### src/rtl/mp_sysbus_q_pkg.sv
// Shared tag/mask encodings, bus FSM states and command-formatting helpers
// for the queued system-bus management master.
package mp_sysbus_q_pkg;

  localparam logic [1:0] TAG_W = 2'b00;
  localparam logic [1:0] TAG_L = 2'b01;
  localparam logic [1:0] TAG_H = 2'b10;

  localparam logic [1:0] EVB_MASK_NONE = 2'b00;
  localparam logic [1:0] EVB_MASK_LO   = 2'b01;
  localparam logic [1:0] EVB_MASK_HI   = 2'b10;
  localparam logic [1:0] EVB_MASK_W    = 2'b11;

  typedef enum logic [2:0] {
    ST_IDLE  = 3'd0,
    ST_REQ   = 3'd1,
    ST_WAIT  = 3'd2,
    ST_DONE  = 3'd3,
    ST_ABORT = 3'd4
  } bus_state_e;

  // Per-half operand forwarding applied in the issue cycle.
  function automatic logic [31:0] fwd_mux(input logic [1:0] fwd_en,
                                          input logic [31:0] fwd_data,
                                          input logic [31:0] data);
    fwd_mux = {fwd_en[1] ? fwd_data[31:16] : data[31:16],
               fwd_en[0] ? fwd_data[15:0]  : data[15:0]};
  endfunction

  function automatic logic [31:0] pack_txd(input logic [1:0] tag,
                                           input logic sel,
                                           input logic [31:0] d32);
    logic [15:0] d16;
    d16 = sel ? d32[31:16] : d32[15:0];
    case (tag)
      TAG_H:   pack_txd = {d16, 16'h0000};
      TAG_L:   pack_txd = {16'h0000, d16};
      default: pack_txd = d32;
    endcase
  endfunction

  function automatic logic [1:0] wen_of(input logic rd, input logic [1:0] tag);
    if (rd) begin
      wen_of = EVB_MASK_NONE;
    end else begin
      case (tag)
        TAG_H:   wen_of = EVB_MASK_HI;
        TAG_L:   wen_of = EVB_MASK_LO;
        default: wen_of = EVB_MASK_W;
      endcase
    end
  endfunction

  // High-half reads are replicated into both halves; others pass through.
  function automatic logic [31:0] fmt_rd(input logic [1:0] tag, input logic [31:0] rxd);
    if (tag == TAG_H) fmt_rd = {rxd[31:16], rxd[31:16]};
    else              fmt_rd = rxd;
  endfunction

endpackage

### src/rtl/mp_sysbus_fifo.sv
// Synchronous in-order FIFO holding posted bus commands; a push into a full
// FIFO is accepted only when a pop happens in the same cycle.
module mp_sysbus_fifo #(
  parameter int WIDTH = 8,
  parameter int DEPTH = 4
) (
  input  logic                     sys_clk,
  input  logic                     sys_setn,
  input  logic                     push,
  input  logic [WIDTH-1:0]         push_data,
  input  logic                     pop,
  output logic [WIDTH-1:0]         head,
  output logic                     full,
  output logic                     empty,
  output logic [$clog2(DEPTH):0]   count
);

  localparam int PTR_W = $clog2(DEPTH);
  localparam int CNT_W = PTR_W + 1;

  logic [WIDTH-1:0] mem [DEPTH];
  logic [PTR_W-1:0] wr_ptr;
  logic [PTR_W-1:0] rd_ptr;
  logic             do_push;
  logic             do_pop;

  assign do_pop  = pop && !empty;
  assign do_push = push && (!full || do_pop);
  assign full    = (count == CNT_W'(DEPTH));
  assign empty   = (count == '0);
  assign head    = mem[rd_ptr];

  always_ff @(posedge sys_clk) begin
    if (do_push) mem[wr_ptr] <= push_data;
  end

  // DEPTH is a power of two, so the pointers wrap naturally.
  always_ff @(posedge sys_clk) begin
    if (sys_setn) begin
      wr_ptr <= '0;
      rd_ptr <= '0;
      count  <= '0;
    end else begin
      if (do_push) wr_ptr <= wr_ptr + PTR_W'(1);
      if (do_pop)  rd_ptr <= rd_ptr + PTR_W'(1);
      case ({do_push, do_pop})
        2'b10:   count <= count + CNT_W'(1);
        2'b01:   count <= count - CNT_W'(1);
        default: count <= count;
      endcase
    end
  end

endmodule

### src/rtl/mp_sysbus_q.sv
// Queued management-bus master: buffers EVB loads/stores in order and plays
// them out one at a time over the mgmt handshake with a per-transaction timeout.
module mp_sysbus_q
  import mp_sysbus_q_pkg::*;
#(
  parameter int ADDR_W  = 13,
  parameter int DEPTH   = 4,
  parameter int TIMEOUT = 255
) (
  input  logic              sys_clk,
  input  logic              sys_setn,
  input  logic              issue,
  input  logic              rd,
  input  logic [1:0]        tag2,
  input  logic              sel,
  input  logic [ADDR_W-1:0] addr,
  input  logic [31:0]       data,
  input  logic [1:0]        fwd_en,
  input  logic [31:0]       fwd_data,
  output logic              stall,
  output logic              wb,
  output logic              wb32,
  output logic [31:0]       wb_data,
  output logic              err,
  output logic              mgmt_req,
  output logic [31:0]       mgmt_adr,
  output logic              mgmt_rwn,
  output logic [1:0]        mgmt_wen,
  output logic [31:0]       mgmt_txd,
  input  logic              mgmt_ack,
  input  logic              mgmt_rxe,
  input  logic [31:0]       mgmt_rxd
);

  localparam int ENT_W = 1 + 2 + ADDR_W + 32 + 2;
  localparam int CNT_W = $clog2(DEPTH) + 1;
  localparam int TMO_W = $clog2(TIMEOUT + 1);

  bus_state_e        state_q, state_d;
  logic [TMO_W-1:0]  tmo_q, tmo_d;
  logic              tmo_hit;

  logic              push;
  logic              pop;
  logic [ENT_W-1:0]  push_entry;
  logic [ENT_W-1:0]  head;
  logic              fifo_full;
  logic              fifo_empty;
  logic [CNT_W-1:0]  fifo_count;
  logic [CNT_W-1:0]  count_next;

  logic              head_rd;
  logic [1:0]        head_tag;
  logic [ADDR_W-1:0] head_addr;
  logic [31:0]       head_txd;
  logic [1:0]        head_wen;

  logic              stall_q, stall_d;
  logic              rd_pend_q, rd_pend_d;
  logic              wb_q, wb_d;
  logic              wb32_q, wb32_d;
  logic              err_q, err_d;
  logic              mgmt_req_q;
  logic [31:0]       wb_data_q, wb_data_d;

  // Stall normally keeps a full queue from being pushed; the full term only
  // matters if a push and pop ever line up in the same cycle.
  assign push       = issue && !stall_q && (!fifo_full || pop);
  assign push_entry = {rd, tag2, addr,
                       pack_txd(tag2, sel, fwd_mux(fwd_en, fwd_data, data)),
                       wen_of(rd, tag2)};

  mp_sysbus_fifo #(
    .WIDTH (ENT_W),
    .DEPTH (DEPTH)
  ) u_fifo (
    .sys_clk   (sys_clk),
    .sys_setn  (sys_setn),
    .push      (push),
    .push_data (push_entry),
    .pop       (pop),
    .head      (head),
    .full      (fifo_full),
    .empty     (fifo_empty),
    .count     (fifo_count)
  );

  assign {head_rd, head_tag, head_addr, head_txd, head_wen} = head;

  assign mgmt_adr = 32'(head_addr);
  assign mgmt_rwn = head_rd;
  assign mgmt_wen = head_wen;
  assign mgmt_txd = head_txd;

  assign tmo_hit = (tmo_q == TMO_W'(TIMEOUT - 1));

  always_ff @(posedge sys_clk) begin
    if (sys_setn) begin
      state_q <= ST_IDLE;
      tmo_q   <= '0;
    end else begin
      state_q <= state_d;
      tmo_q   <= tmo_d;
    end
  end

  always_comb begin
    state_d   = state_q;
    tmo_d     = tmo_q;
    pop       = 1'b0;
    wb_d      = 1'b0;
    wb32_d    = 1'b0;
    err_d     = 1'b0;
    wb_data_d = wb_data_q;
    case (state_q)
      ST_IDLE: begin
        if (!fifo_empty || push) begin
          state_d = ST_REQ;
          tmo_d   = '0;
        end
      end
      ST_REQ: begin
        tmo_d = tmo_q + TMO_W'(1);
        if (mgmt_ack && (!head_rd || mgmt_rxe)) state_d = ST_DONE;
        else if (mgmt_ack)                      state_d = ST_WAIT;
        else if (tmo_hit)                       state_d = ST_ABORT;
      end
      ST_WAIT: begin
        tmo_d = tmo_q + TMO_W'(1);
        if (mgmt_rxe)     state_d = ST_DONE;
        else if (tmo_hit) state_d = ST_ABORT;
      end
      ST_DONE, ST_ABORT: begin
        pop     = 1'b1;
        state_d = ST_IDLE;
      end
      default: state_d = ST_IDLE;
    endcase

    // Writeback and error are raised on the edge that enters DONE/ABORT.
    if (state_d == ST_DONE && state_q != ST_DONE && head_rd) begin
      wb_d      = 1'b1;
      wb32_d    = (head_tag == TAG_W);
      wb_data_d = fmt_rd(head_tag, mgmt_rxd);
    end
    if (state_d == ST_ABORT && state_q != ST_ABORT) begin
      err_d = 1'b1;
      if (head_rd) begin
        wb_d      = 1'b1;
        wb32_d    = (head_tag == TAG_W);
        wb_data_d = '0;
      end
    end
  end

  // A read holds the core until its own writeback; writes only when full.
  always_comb begin
    rd_pend_d = rd_pend_q;
    if (push && rd) rd_pend_d = 1'b1;
    if (wb_d)       rd_pend_d = 1'b0;
  end

  assign count_next = fifo_count + CNT_W'(push) - CNT_W'(pop);
  assign stall_d    = rd_pend_d || (count_next == CNT_W'(DEPTH));

  always_ff @(posedge sys_clk) begin
    if (sys_setn) begin
      stall_q    <= 1'b0;
      rd_pend_q  <= 1'b0;
      wb_q       <= 1'b0;
      wb32_q     <= 1'b0;
      err_q      <= 1'b0;
      mgmt_req_q <= 1'b0;
      wb_data_q  <= '0;
    end else begin
      stall_q    <= stall_d;
      rd_pend_q  <= rd_pend_d;
      wb_q       <= wb_d;
      wb32_q     <= wb32_d;
      err_q      <= err_d;
      mgmt_req_q <= (state_d == ST_REQ);
      wb_data_q  <= wb_data_d;
    end
  end

  assign stall    = stall_q;
  assign wb       = wb_q;
  assign wb32     = wb32_q;
  assign err      = err_q;
  assign mgmt_req = mgmt_req_q;
  assign wb_data  = wb_data_q;

endmodule

### config.mk
export PLATFORM = asap7
export DESIGN_NAME = mp_sysbus_q
export DESIGN_NICKNAME = d
export VERILOG_FILES = /design/src/rtl/mp_sysbus_q_pkg.sv /design/src/rtl/mp_sysbus_fifo.sv /design/src/rtl/mp_sysbus_q.sv
export SDC_FILE = /design/constraint.sdc
export NUM_CORES = 1
export LEC_CHECK = 0
export BUFFER_PORTS_ARGS = -buffer_cell BUFx2_ASAP7_75t_R
export CELL_PAD_IN_SITES_DETAIL_PLACEMENT = 0
export CELL_PAD_IN_SITES_GLOBAL_PLACEMENT = 1
export CORE_ASPECT_RATIO = 2
export CORE_MARGIN = 1.5
export CORE_UTILIZATION = 49
export CORNER = TC
export DETAILED_ROUTE_END_ITERATION = 6
export PLACE_DENSITY_LB_ADDON = 0.1
export SLEW_MARGIN = 20
export SYNTH_ARGS = -nofsm -noshare
export SYNTH_HDL_FRONTEND = slang
export SYNTH_SLANG_ARGS = --single-unit
### constraint.sdc
# times in ps, capacitances in fF
create_clock -name sys_clk -period 745 [get_ports sys_clk]
set_input_delay 111.75 -clock sys_clk [delete_from_list [all_inputs] [get_ports sys_clk]]
set_output_delay 111.75 -clock sys_clk [all_outputs]
set_load 5 [all_outputs]
==> results of run 1 <==
[cell type report]
| cell class | instances | area [um2] | share of cell area, % |
|---|---|---|---|
| tie cells | 19 | 0.831 | 0.405 |
| inverters | 128 | 5.67 | 2.77 |
| repair buffers | 216 | 16.3 | 7.93 |
| well taps | 202 | 5.89 | 2.87 |
| flip-flops and latches | 257 | 75.0 | 36.6 |
| clock buffers | 21 | 5.21 | 2.54 |
| multi-input cells | 997 | 96.3 | 46.9 |
[through the flow]
stage	util [%]	instance area [um2]
finish	54.6	205
global route	54.6	205
CTS	54.6	205
detailed placement	53.2	200
global placement	53.2	200
floorplan	-	188
[worst min path at each step]
stage | slack (ps) | depth (start not counted) | end
3_3_place_gp | 64 | 2 | flip-flop
6_report | 55 | 2 | u_fifo.mem[1][34]
5_1_grt | 51 | 2 | u_fifo.mem[1][40]
2_1_floorplan | 64 | 2 | u_fifo.mem[2][2]
3_5_place_dp | 65 | 2 | u_fifo.mem[2][2]
4_1_cts | 52 | 2 | u_fifo.mem[1][42]
[Yosys cell counts]
| cell type | number | share of area [%] |
|---|---|---|
| OR5x1 | 2 | 0.12 |
| AND3x2 | 2 | 0.11 |
| AND4x1 | 3 | 0.16 |
| AND2x2 | 98 | 4.6 |
| OR3x1 | 14 | 0.65 |
| TIELOx1 | 1 | 0.023 |
| OA21x2 | 170 | 9.3 |
| NAND2x1 | 238 | 11 |
| INVx3 | 2 | 0.078 |
| AOI211x1 | 2 | 0.19 |
| BUFx2 | 90 | 3.5 |
| OAI21x1 | 35 | 2.2 |
| INVx1 | 125 | 2.9 |
| BUFx12f | 1 | 0.14 |
| OR4x1 | 4 | 0.22 |
| XOR2x2 | 4 | 0.34 |
| AOI22x1 | 1 | 0.078 |
| AOI21x1 | 6 | 0.37 |
| AO21x1 | 177 | 8.3 |
| AND3x1 | 12 | 0.56 |
| INVx2 | 1 | 0.031 |
| AO32x1 | 1 | 0.062 |
| BUFx6f | 11 | 0.86 |
| NOR2x1 | 49 | 2.3 |
| AO22x1 | 33 | 2.3 |
| BUFx4f | 3 | 0.19 |
| OR2x2 | 52 | 2.4 |
| OA221x2 | 1 | 0.12 |
| AO211x2 | 1 | 0.12 |
| DFFHQNx1 | 257 | 40 |
| AO221x1 | 2 | 0.16 |
| BUFx3 | 20 | 0.93 |
| OA211x2 | 87 | 5.4 |
| XNOR2x2 | 3 | 0.26 |
[cell families (layout without fill, tap and decap cells)]
| logic type | after synthesis | in the layout | synth area share, % |
|---|---|---|---|
| AO/OA/AOI/OAI | 516 | 516 | 28.5 |
| AND/OR/NAND/NOR | 474 | 474 | 22.2 |
| flip-flops | 257 | 257 | 40.0 |
| buffers and inverters | 253 | 365 | 8.64 |
| XOR/XNOR | 7 | 7 | 0.599 |
| other | 1 | 19 | 0.0233 |
[flip-flops by register name (all words and copies together), names as in the netlist, 2 cells and up, named ones only]
register       flops
u_fifo.wr_ptr      2
state_q            3
wb_data           32
u_fifo.rd_ptr      2
tmo_q              8
u_fifo.mem       200
u_fifo.count       3
[layer usage]
layer  track usage [%]  vias up  wire length [um]
M3                21.0      559              2120
M5                2.02        2               116
M4                2.51       92               302
M1                   -     5200                 -
M6                   0        0                 0
M2                19.2     6853              1530
M7                   0        -                 0
[worst max-delay path, delay by kind of cell (launching register included)]
family	cells	cell delay, ps
compound gates	2	37
flops	1	139
buf+inv	3	171
[power groups by stage]
stage / clock network (uW) / logic, uW / registers [uW]
after floorplan: 0 / 529 / 813
after global placement: 0 / 604 / 825
after detailed placement: 0 / 607 / 826
after CTS: 284 / 610 / 811
after global routing: 294 / 638 / 818
final: 279 / 606 / 809
==> flow_summary.json, run 1 <==
{
  "ctsRootBufferMaster": "BUFx8",
  "r2r_slack_ps": 249,
  "cp.required_ps": 633,
  "p_seq_share_pct": 47.8,
  "p_sw_share_pct": 31.2,
  "io_pins": 224,
  "rsz0062_at_grt": "false",
  "start_util_pct": 49.9,
  "drt_wl_total_um": 4080,
  "syn2layout_area_growth_pct": 9.44,
  "synth_area_um2": 187,
  "vias_per_cell": 6.91,
  "holdWs_ps": 55.5,
  "crit_chain": "INVx3 > BUFx3 > OAI21x1 > AO21x1 > BUFx2",
  "yosysWarningCount": 1,
  "layout_common_cells": "DFFHQNx1 (255), NAND2x1 (238), BUFx2 (205), AO21x1 (177), OA21x2 (170)",
  "start_kind": "flip-flop",
  "ys_seq_area_share_pct": 40.0,
  "worst_slew_pin_slew_ps": 262,
  "path_class": "reg -> out",
  "leakage_uw": 0.180,
  "finalCriticalPeriod_ps": 573,
  "layout.cells.most_common": "DFFHQNx1",
  "grt_pass1_wl_um": 6270,
  "antenna_cells": 0,
  "slowest_delay_ps": 139,
  "p_total_uw": 1690,
  "reg2reg_from": "state_q[2]",
  "combPwrFrac_pct": 35.8,
  "num_rows": 101,
  "endpoint_kind": "primary output",
  "hp-start": "addr[0]",
  "finalMaxSlewViolations": 0,
  "clkLatencyLatePin_ps": 83,
  "drtIter0Drc": 202,
  "synth_cells": 1508,
  "die_y_um": 30.7,
  "numPortBuffers": 204,
  "synth-seq-cells": 257,
  "synth.distinct_cells": 34,
  "period_share_pct": 77.0,
  "die_w_um": 16.8,
  "crit_fanout": 59,
  "internal-power_uw": 1170,
  "outcome": "finished clean",
  "htreeDepth": 1,
  "grt_start_max_net_pins": 112,
  "crit_arrival_ps": 462,
  "p_clk_share_pct": 16.5,
  "numCtsBuffers": 14,
  "tritoncts": "done",
  "ctsHoldBuffers": 0,
  "gp_congestion": 0.556,
  "drive_gt1_share_pct": 40.4,
  "p_sw_uw": 528,
  "crit_slowest_cell": "DFFHQNx3",
  "drc": 0,
  "coreArea_um2": 376,
  "nets": 1753,
  "skew_ps": 7.93,
  "dr.pass1.iters": 4,
  "clock_path_buffers": 3,
  "wl_per_cell_um": 2.21,
  "fin_setup_tns_ps": 0,
  "cp-endpoint": "mgmt_txd[31]",
  "grt_overflow": 0,
  "r2r-end": "u_fifo.mem[2][8]",
  "cts.clk_slew.worst_paths_ps": 19,
  "ir_worst_vdd_v": 0.00318,
  "grt_pass1_vias": 11800,
  "post_cts_resized": 0,
  "dp_slack_ps": 273,
  "power_density_nw_per_um2": 8260,
  "stdcell_count": 1840,
  "grt_usage_pct": 9.28,
  "report.final.setup_viol": 0,
  "vias": 12700,
  "fmax_mhz": 1740,
  "avgSynthCellArea_um2": 0.124,
  "hold_violations": 0,
  "hpwl_um": 2930,
  "dp_cells": 1819,
  "antenna_left": 0,
  "slew_headroom_pct": 18.2,
  "r2r.worst_path.cells": 7,
  "n_fill_cell": 2133,
  "die_area_um2": 516,
  "post-cts-setup-buffer-count": 0,
  "hp-class": "in -> reg",
  "finalWorstSetupSlack_ps": 172,
  "drv_cap": 0,
  "cts.sinks": 257
}
No activity file was read; power rests on OpenSTA's default activity.
==> run 2, diff against run 1 <==
--- a/config.mk
+++ b/config.mk
@@ -5,12 +5,13 @@
 export SDC_FILE = /design/constraint.sdc
 export NUM_CORES = 1
 export LEC_CHECK = 0
+export ABC_AREA = 1
 export BUFFER_PORTS_ARGS = -buffer_cell BUFx2_ASAP7_75t_R
 export CELL_PAD_IN_SITES_DETAIL_PLACEMENT = 0
 export CELL_PAD_IN_SITES_GLOBAL_PLACEMENT = 1
 export CORE_ASPECT_RATIO = 2
 export CORE_MARGIN = 1.5
-export CORE_UTILIZATION = 49
+export CORE_UTILIZATION = 41
 export CORNER = TC
 export DETAILED_ROUTE_END_ITERATION = 6
 export PLACE_DENSITY_LB_ADDON = 0.1
==> constraint.sdc (replaced) <==
# times in ps, capacitances in fF
create_clock -name sys_clk -period 500 [get_ports sys_clk]
set_input_delay 75 -clock sys_clk [delete_from_list [all_inputs] [get_ports sys_clk]]
set_output_delay 75 -clock sys_clk [all_outputs]
set_load 5 [all_outputs]
==> run 2 against run 1 <==
Compared with the run above:
- global-route usage down 0.80 points
- sequential share of layout area down 2.4 points
- design area up 7.1%
- power up 54%
- clock power up 78%
- via count up 5.6%
- synthesized cell count up 7.2%
- first-iteration DRC count up 1.5%
- core utilization down 8.7 points
- setup slack worse by 150 ps
- die area up 23%
- critical path type unchanged
- critical endpoint is now mgmt_txd[29]
==> flow_summary.json, run 2 <==
{
  "die_y_um": 34.2,
  "r2r-end": "u_fifo.mem[2][26]",
  "synth_simple_gate_area_share_pct": 20.0,
  "gr-usage-m4_pct": 2.79,
  "antenna_left": 0,
  "io_pins": 224,
  "synth-seq-cells": 257,
  "numCtsBuffers": 15,
  "grt_pass1_vias": 12500,
  "ctsHoldBuffers": 0,
  "report.final.setup_viol": 0,
  "synthTopCellsByCount": "AO21x1 (300), DFFHQNx1 (257), NOR2x1 (254)",
  "grt_pass1_wl_um": 6940,
  "slew_headroom_pct": 31.3,
  "htreeDepth": 1,
  "outcome": "finished clean",
  "drc": 0,
  "crit_chain": "BUFx3 > AO21x1 > AO21x1 > NAND2x1 > BUFx2",
  "vias_per_cell": 6.75,
  "yosysTopAreaCellShare_pct": 37.7,
  "crit_family": "buffers and inverters",
  "finalMaxSlewViolations": 0,
  "grt_usage_pct": 8.48,
  "holdWs_ps": 11.2,
  "hold_end": "wb_data[30]",
  "post_cts_resized": 0,
  "hpwl_um": 3260,
  "tritoncts": "done",
  "antenna_cells": 0,
  "fin_setup_tns_ps": 0,
  "drive_gt1_share_pct": 22.5,
  "post-cts-setup-buffer-count": 0,
  "endpoint_kind": "primary output",
  "ctsRootBufferMaster": "BUFx8",
  "grt_use_m2_pct": 17.9,
  "clock_path_buffers": 3,
  "grt_start_max_net_pins": 67,
  "synth_compound_area_share_pct": 32.9,
  "hp-start": "mgmt_rxd[30]",
  "drv_cap": 0,
  "crit_path_frequent_cell": "AO21x1",
  "synth_ff_type": "DFFHQNx1",
  "grt_overflow": 0,
  "synthTopCellsByArea": "DFFHQNx1 (38%), AO21x1 (13%), NOR2x1 (11%), AOI21x1 (8.4%), OAI21x1 (5.0%)",
  "drtIter0Drc": 205,
  "period_share_pct": 95.4,
  "r2r.worst_path.cells": 7,
  "layout_common_cells": "AO21x1 (300), DFFHQNx1 (255), NOR2x1 (254), BUFx2 (204), INVx1 (149)",
  "async_flop_share_pct": 0,
  "synth.distinct_cells": 32,
  "avgSynthCellArea_um2": 0.123,
  "cp.required_ps": 425,
  "synth_comb_area_leader": "compound AO/OA/AOI/OAI gates",
  "crit_buf_inv": 2,
  "clkLatencyLatePin_ps": 87,
  "die_area_um2": 635,
  "cts.sinks": 257,
  "die_w_um": 18.6,
  "finalCriticalPeriod_ps": 477,
  "fin_util_pct": 45.9,
  "synth_cells": 1617,
  "ir_worst_vdd_v": 0.00521,
  "gr-usage-m3_pct": 18.9,
  "synth_xor_area_share_pct": 0.0806,
  "num_rows": 114,
  "yosysMostFrequentCell": "AO21x1",
  "drt_wl_total_um": 4560,
  "crit_fanout": 66,
  "slowest_delay_ps": 86,
  "wl_per_cell_um": 2.29,
  "n_fill_cell": 2454,
  "skew_ps": 8.65,
  "crit_slowest_cell": "DFFHQNx3",
  "vias": 13400,
  "dr.pass1.iters": 4,
  "busiest_layer": "M3",
  "yosysWarningCount": 1,
  "coreArea_um2": 479,
  "power_density_nw_per_um2": 11900,
  "synth_area_um2": 199,
  "start_kind": "flip-flop",
  "synth_top_area_cell": "DFFHQNx1",
  "layout.cells.most_common": "AO21x1",
  "largest_reg_flops": 200,
  "worst_slew_pin_slew_ps": 220,
  "synth_fa_ha_area_share_pct": 0,
  "crit_arrival_ps": 402,
  "nets": 1871,
  "path_class": "reg -> out",
  "hold_depth": 3,
  "leakage_uw": 0.177,
  "fmax_mhz": 2100,
  "cts.clk_slew.worst_paths_ps": 19,
  "hp-class": "in -> reg",
  "start_util_pct": 41.6,
  "numPortBuffers": 204,
  "regMostFlops": "u_fifo.mem",
  "reg2reg_from": "state_q[1]",
  "hold_violations": 0,
  "syn2layout_area_growth_pct": 10.3,
  "gp_congestion": 0.545,
  "r2r_slack_ps": 107,
  "ys_seq_area_share_pct": 37.7,
  "rsz0062_at_grt": "false"
}
## run 2: metal layers
layer | wire length (um) | share of wire, %
M2 | 1730 | 38
M3 | 2350 | 52
M4 | 405 | 8.9
M5 | 75 | 1.6
M6 | 0 | 0
M7 | 0 | 0
## run 2: cells by family (layout without fill, tap and decap cells)
group,Yosys count,in the layout
flip-flops,257,257
AND/OR/NAND/NOR,432,432
AO/OA/AOI/OAI,636,636
buffers and inverters,290,415
XOR/XNOR,1,1
other,1,19
## run 2: stage by stage
step | cells | total power [uW] | area, um2 | setup WS [ps]
3_5_place_dp | 1962 | 2150 | 213 | 116
5_1_grt | 1988 | 2700 | 220 | 7.65
3_3_place_gp | 1962 | 2140 | 213 | 120
4_1_cts | 1988 | 2630 | 220 | 30.4
6_report | 1988 | 2610 | 220 | 23.1
2_1_floorplan | 1635 | 2000 | 200 | 189
## run 2: how the worst max path moves through the flow
| stage | slack, ps | cells past startpoint | endpoint | startpoint |
|---|---|---|---|---|
| 6_report | 23 | 5 | mgmt_txd[29] | flip-flop |
| 4_1_cts | 30 | 6 | mgmt_txd[7] | flip-flop |
| 2_1_floorplan | 189 | 7 | mgmt_txd[3] | flip-flop |
| 5_1_grt | 8 | 5 | mgmt_txd[29] | flip-flop |
| 3_3_place_gp | 120 | 9 | wb_data[26] | state_q[2] |
| 3_5_place_dp | 116 | 7 | u_fifo.mem[2][23] | state_q[1] |
## run 2: power breakdown
group | leakage, uW | total [uW] | switching [uW] | internal, uW
Clock | 0.0104 | 497 | 230 | 267
Combinational | 0.109 | 963 | 535 | 427
Sequential | 0.0584 | 1150 | 132 | 1020
Total | 0.177 | 2610 | 897 | 1710
## run 2: final cells by class
cell class / count / area, um2 / area share, %
tie cells: 19 / 0.831 / 0.378
repair buffers: 235 / 18.0 / 8.19
multi-input cells: 1069 / 105 / 48.0
flip-flops and latches: 257 / 75.0 / 34.1
inverters: 154 / 6.84 / 3.11
clock buffers: 21 / 6.07 / 2.76
well taps: 228 / 6.65 / 3.03
clock inverters: 5 / 0.831 / 0.378
## run 2: worst register-to-register path: cells and delay by family (launching register included)
family,cells,stage delay [ps]
and+or+nand+nor,3,132
DFF,1,97
AOI/OAI and AO/OA,3,85
buffers and inverters,1,61
==> run 3, diff against run 2 <==
--- a/config.mk
+++ b/config.mk
@@ -6,11 +6,10 @@
 export NUM_CORES = 1
 export LEC_CHECK = 0
 export ABC_AREA = 1
-export BUFFER_PORTS_ARGS = -buffer_cell BUFx2_ASAP7_75t_R
+export BUFFER_PORTS_ARGS = -buffer_cell BUFx4_ASAP7_75t_R
 export CELL_PAD_IN_SITES_DETAIL_PLACEMENT = 0
 export CELL_PAD_IN_SITES_GLOBAL_PLACEMENT = 1
 export CORE_ASPECT_RATIO = 2
-export CORE_MARGIN = 1.5
 export CORE_UTILIZATION = 41
 export CORNER = TC
 export DETAILED_ROUTE_END_ITERATION = 6
==> run 3 against run 2 <==
Compared with the run above:
- sequential power about the same
- final cell count grew 0.45%
- core utilization increased by 0.77 points
- power down 1.1%
- register-to-register slack worse by 22 ps
- highest routed layer unchanged
- clock power decreased by 15%
- critical path type unchanged
==> flow_summary.json, run 3 (synthesis gave the netlist of run 2 again) <==
{
  "power_density_nw_per_um2": 11500,
  "clock_path_buffers": 3,
  "fin_setup_tns_ps": 0,
  "grt_overflow": 0,
  "antenna_left": 0,
  "htreeDepth": 1,
  "numPortBuffers": 204,
  "dr.pass1.iters": 3,
  "ctsRootBufferMaster": "BUFx8",
  "numCtsBuffers": 14,
  "ir_worst_vdd_v": 0.00417,
  "worst_slew_pin_slew_ps": 193,
  "die_w_um": 17.6,
  "start_kind": "flip-flop",
  "skew_ps": 6.53,
  "cp.required_ps": 425,
  "antenna_cells": 0,
  "crit_arrival_ps": 382,
  "drive_gt1_share_pct": 22.8,
  "period_share_pct": 91.3,
  "cts.sinks": 257,
  "nets": 1879,
  "crit_fanout": 64,
  "dp_slack_ps": 83.9,
  "syn2layout_area_growth_pct": 13.2,
  "rsz0062_at_grt": "false",
  "post-cts-setup-buffer-count": 0,
  "path_class": "reg -> out",
  "coreArea_um2": 483,
  "post_cts_resized": 0,
  "grt_pass1_wl_um": 6950,
  "fmax_mhz": 2190,
  "hp-class": "in -> reg",
  "m4_length_um": 326,
  "hpwl_um": 3250,
  "endpoint_kind": "primary output",
  "report.final.setup_viol": 0,
  "fin_util_pct": 46.6,
  "drt_wl_total_um": 4490,
  "io_pins": 224,
  "wl_m2_um": 1710,
  "clkLatencyLatePin_ps": 83,
  "gp_congestion": 0.545,
  "largest_reg_flops": 200,
  "outcome": "finished clean",
  "vias_per_cell": 6.66,
  "layout.cells.most_common": "AO21x1",
  "vias": 13300,
  "num_rows": 115,
  "start_util_pct": 41.2,
  "grt_usage_pct": 9.24,
  "die_y_um": 33.2,
  "layout_common_cells": "AO21x1 (300), DFFHQNx1 (255), NOR2x1 (254), BUFx4 (204), INVx1 (149)",
  "grt_start_max_net_pins": 67,
  "ctsHoldBuffers": 0,
  "drc": 0,
  "regMostFlops": "u_fifo.mem",
  "p_sw_share_pct": 34.2,
  "cts.clk_slew.worst_paths_ps": 17,
  "drv_cap": 0,
  "p_seq_share_pct": 44.7,
  "p_clk_share_pct": 16.3,
  "grt_pass1_vias": 12900,
  "tritoncts": "done",
  "slew_headroom_pct": 39.8,
  "wl_m3_um": 2370,
  "drtIter0Drc": 199,
  "wl_per_cell_um": 2.25,
  "die_area_um2": 583,
  "finalWorstSetupSlack_ps": 43.4,
  "internal-power_uw": 1700,
  "leakage_uw": 0.190,
  "hold_violations": 0,
  "finalMaxSlewViolations": 0,
  "finalCriticalPeriod_ps": 457,
  "p_sw_uw": 884,
  "combPwrFrac_pct": 39.1
}
run 3: critical path: stages, from the launching register on:
cell and delay [ps]:
DFFHQNx3 86, BUFx3 76, AO21x1 46, AO21x1 25
NAND2x1 16, BUFx4 31
run 3: per-layer routing:
metal  global-route usage [%]  part of all wire [%]  up-vias
M1                          -                     -     5540
M2                       19.9                    38     7165
M3                       20.7                    53      525
M4                       2.28                   7.3       70
M5                       1.49                   1.8        0
M6                          0                     0        0
M7                          0                     0        -
run 3: path summary, 6_finish.rpt:
| check | start | endpoint | slack [ps] | cells after the start |
|---|---|---|---|---|
| hold / removal | sys_setn | u_fifo.count[1] | 19 | 2 |
| hold reg to reg | tmo_q[3] | tmo_q[3] | 61 | 1 |
| setup / recovery | flip-flop | mgmt_adr[4] | 43 | 5 |
| setup reg to reg | state_q[1] | u_fifo.mem[0][27] | 85 | 7 |
run 3: final cells by class:
cell class | instances | area (um2)
Clock buffer | 20 | 4.91
Clock inverter | 4 | 0.365
Fill cell | 2502 | 258
Inverter | 154 | 6.84
Multi-Input combinational cell | 1069 | 105
Sequential cell | 257 | 75.0
Tap cell | 230 | 6.71
Tie cell | 19 | 0.831
Timing Repair Buffer | 244 | 25.2
run 3: power groups by stage:
stage	registers (uW)	clock network (uW)	logic [uW]
after floorplan	1160	0	844
after global placement	1180	0	1010
after detailed placement	1180	0	1010
after CTS	1160	429	1020
after global routing	1170	444	1060
final	1150	421	1010
run 3: per-stage QoR:
stage | instance area (um2) | hold WS [ps] | total power, uW | cells
3_5_place_dp | 220 | 60.9 | 2190 | 1973
6_report | 225 | 19.5 | 2580 | 1997
4_1_cts | 225 | 15.4 | 2600 | 1997
2_1_floorplan | 200 | 57.4 | 2000 | 1635
5_1_grt | 225 | 16.0 | 2670 | 1997
3_3_place_gp | 220 | 60.3 | 2190 | 1973
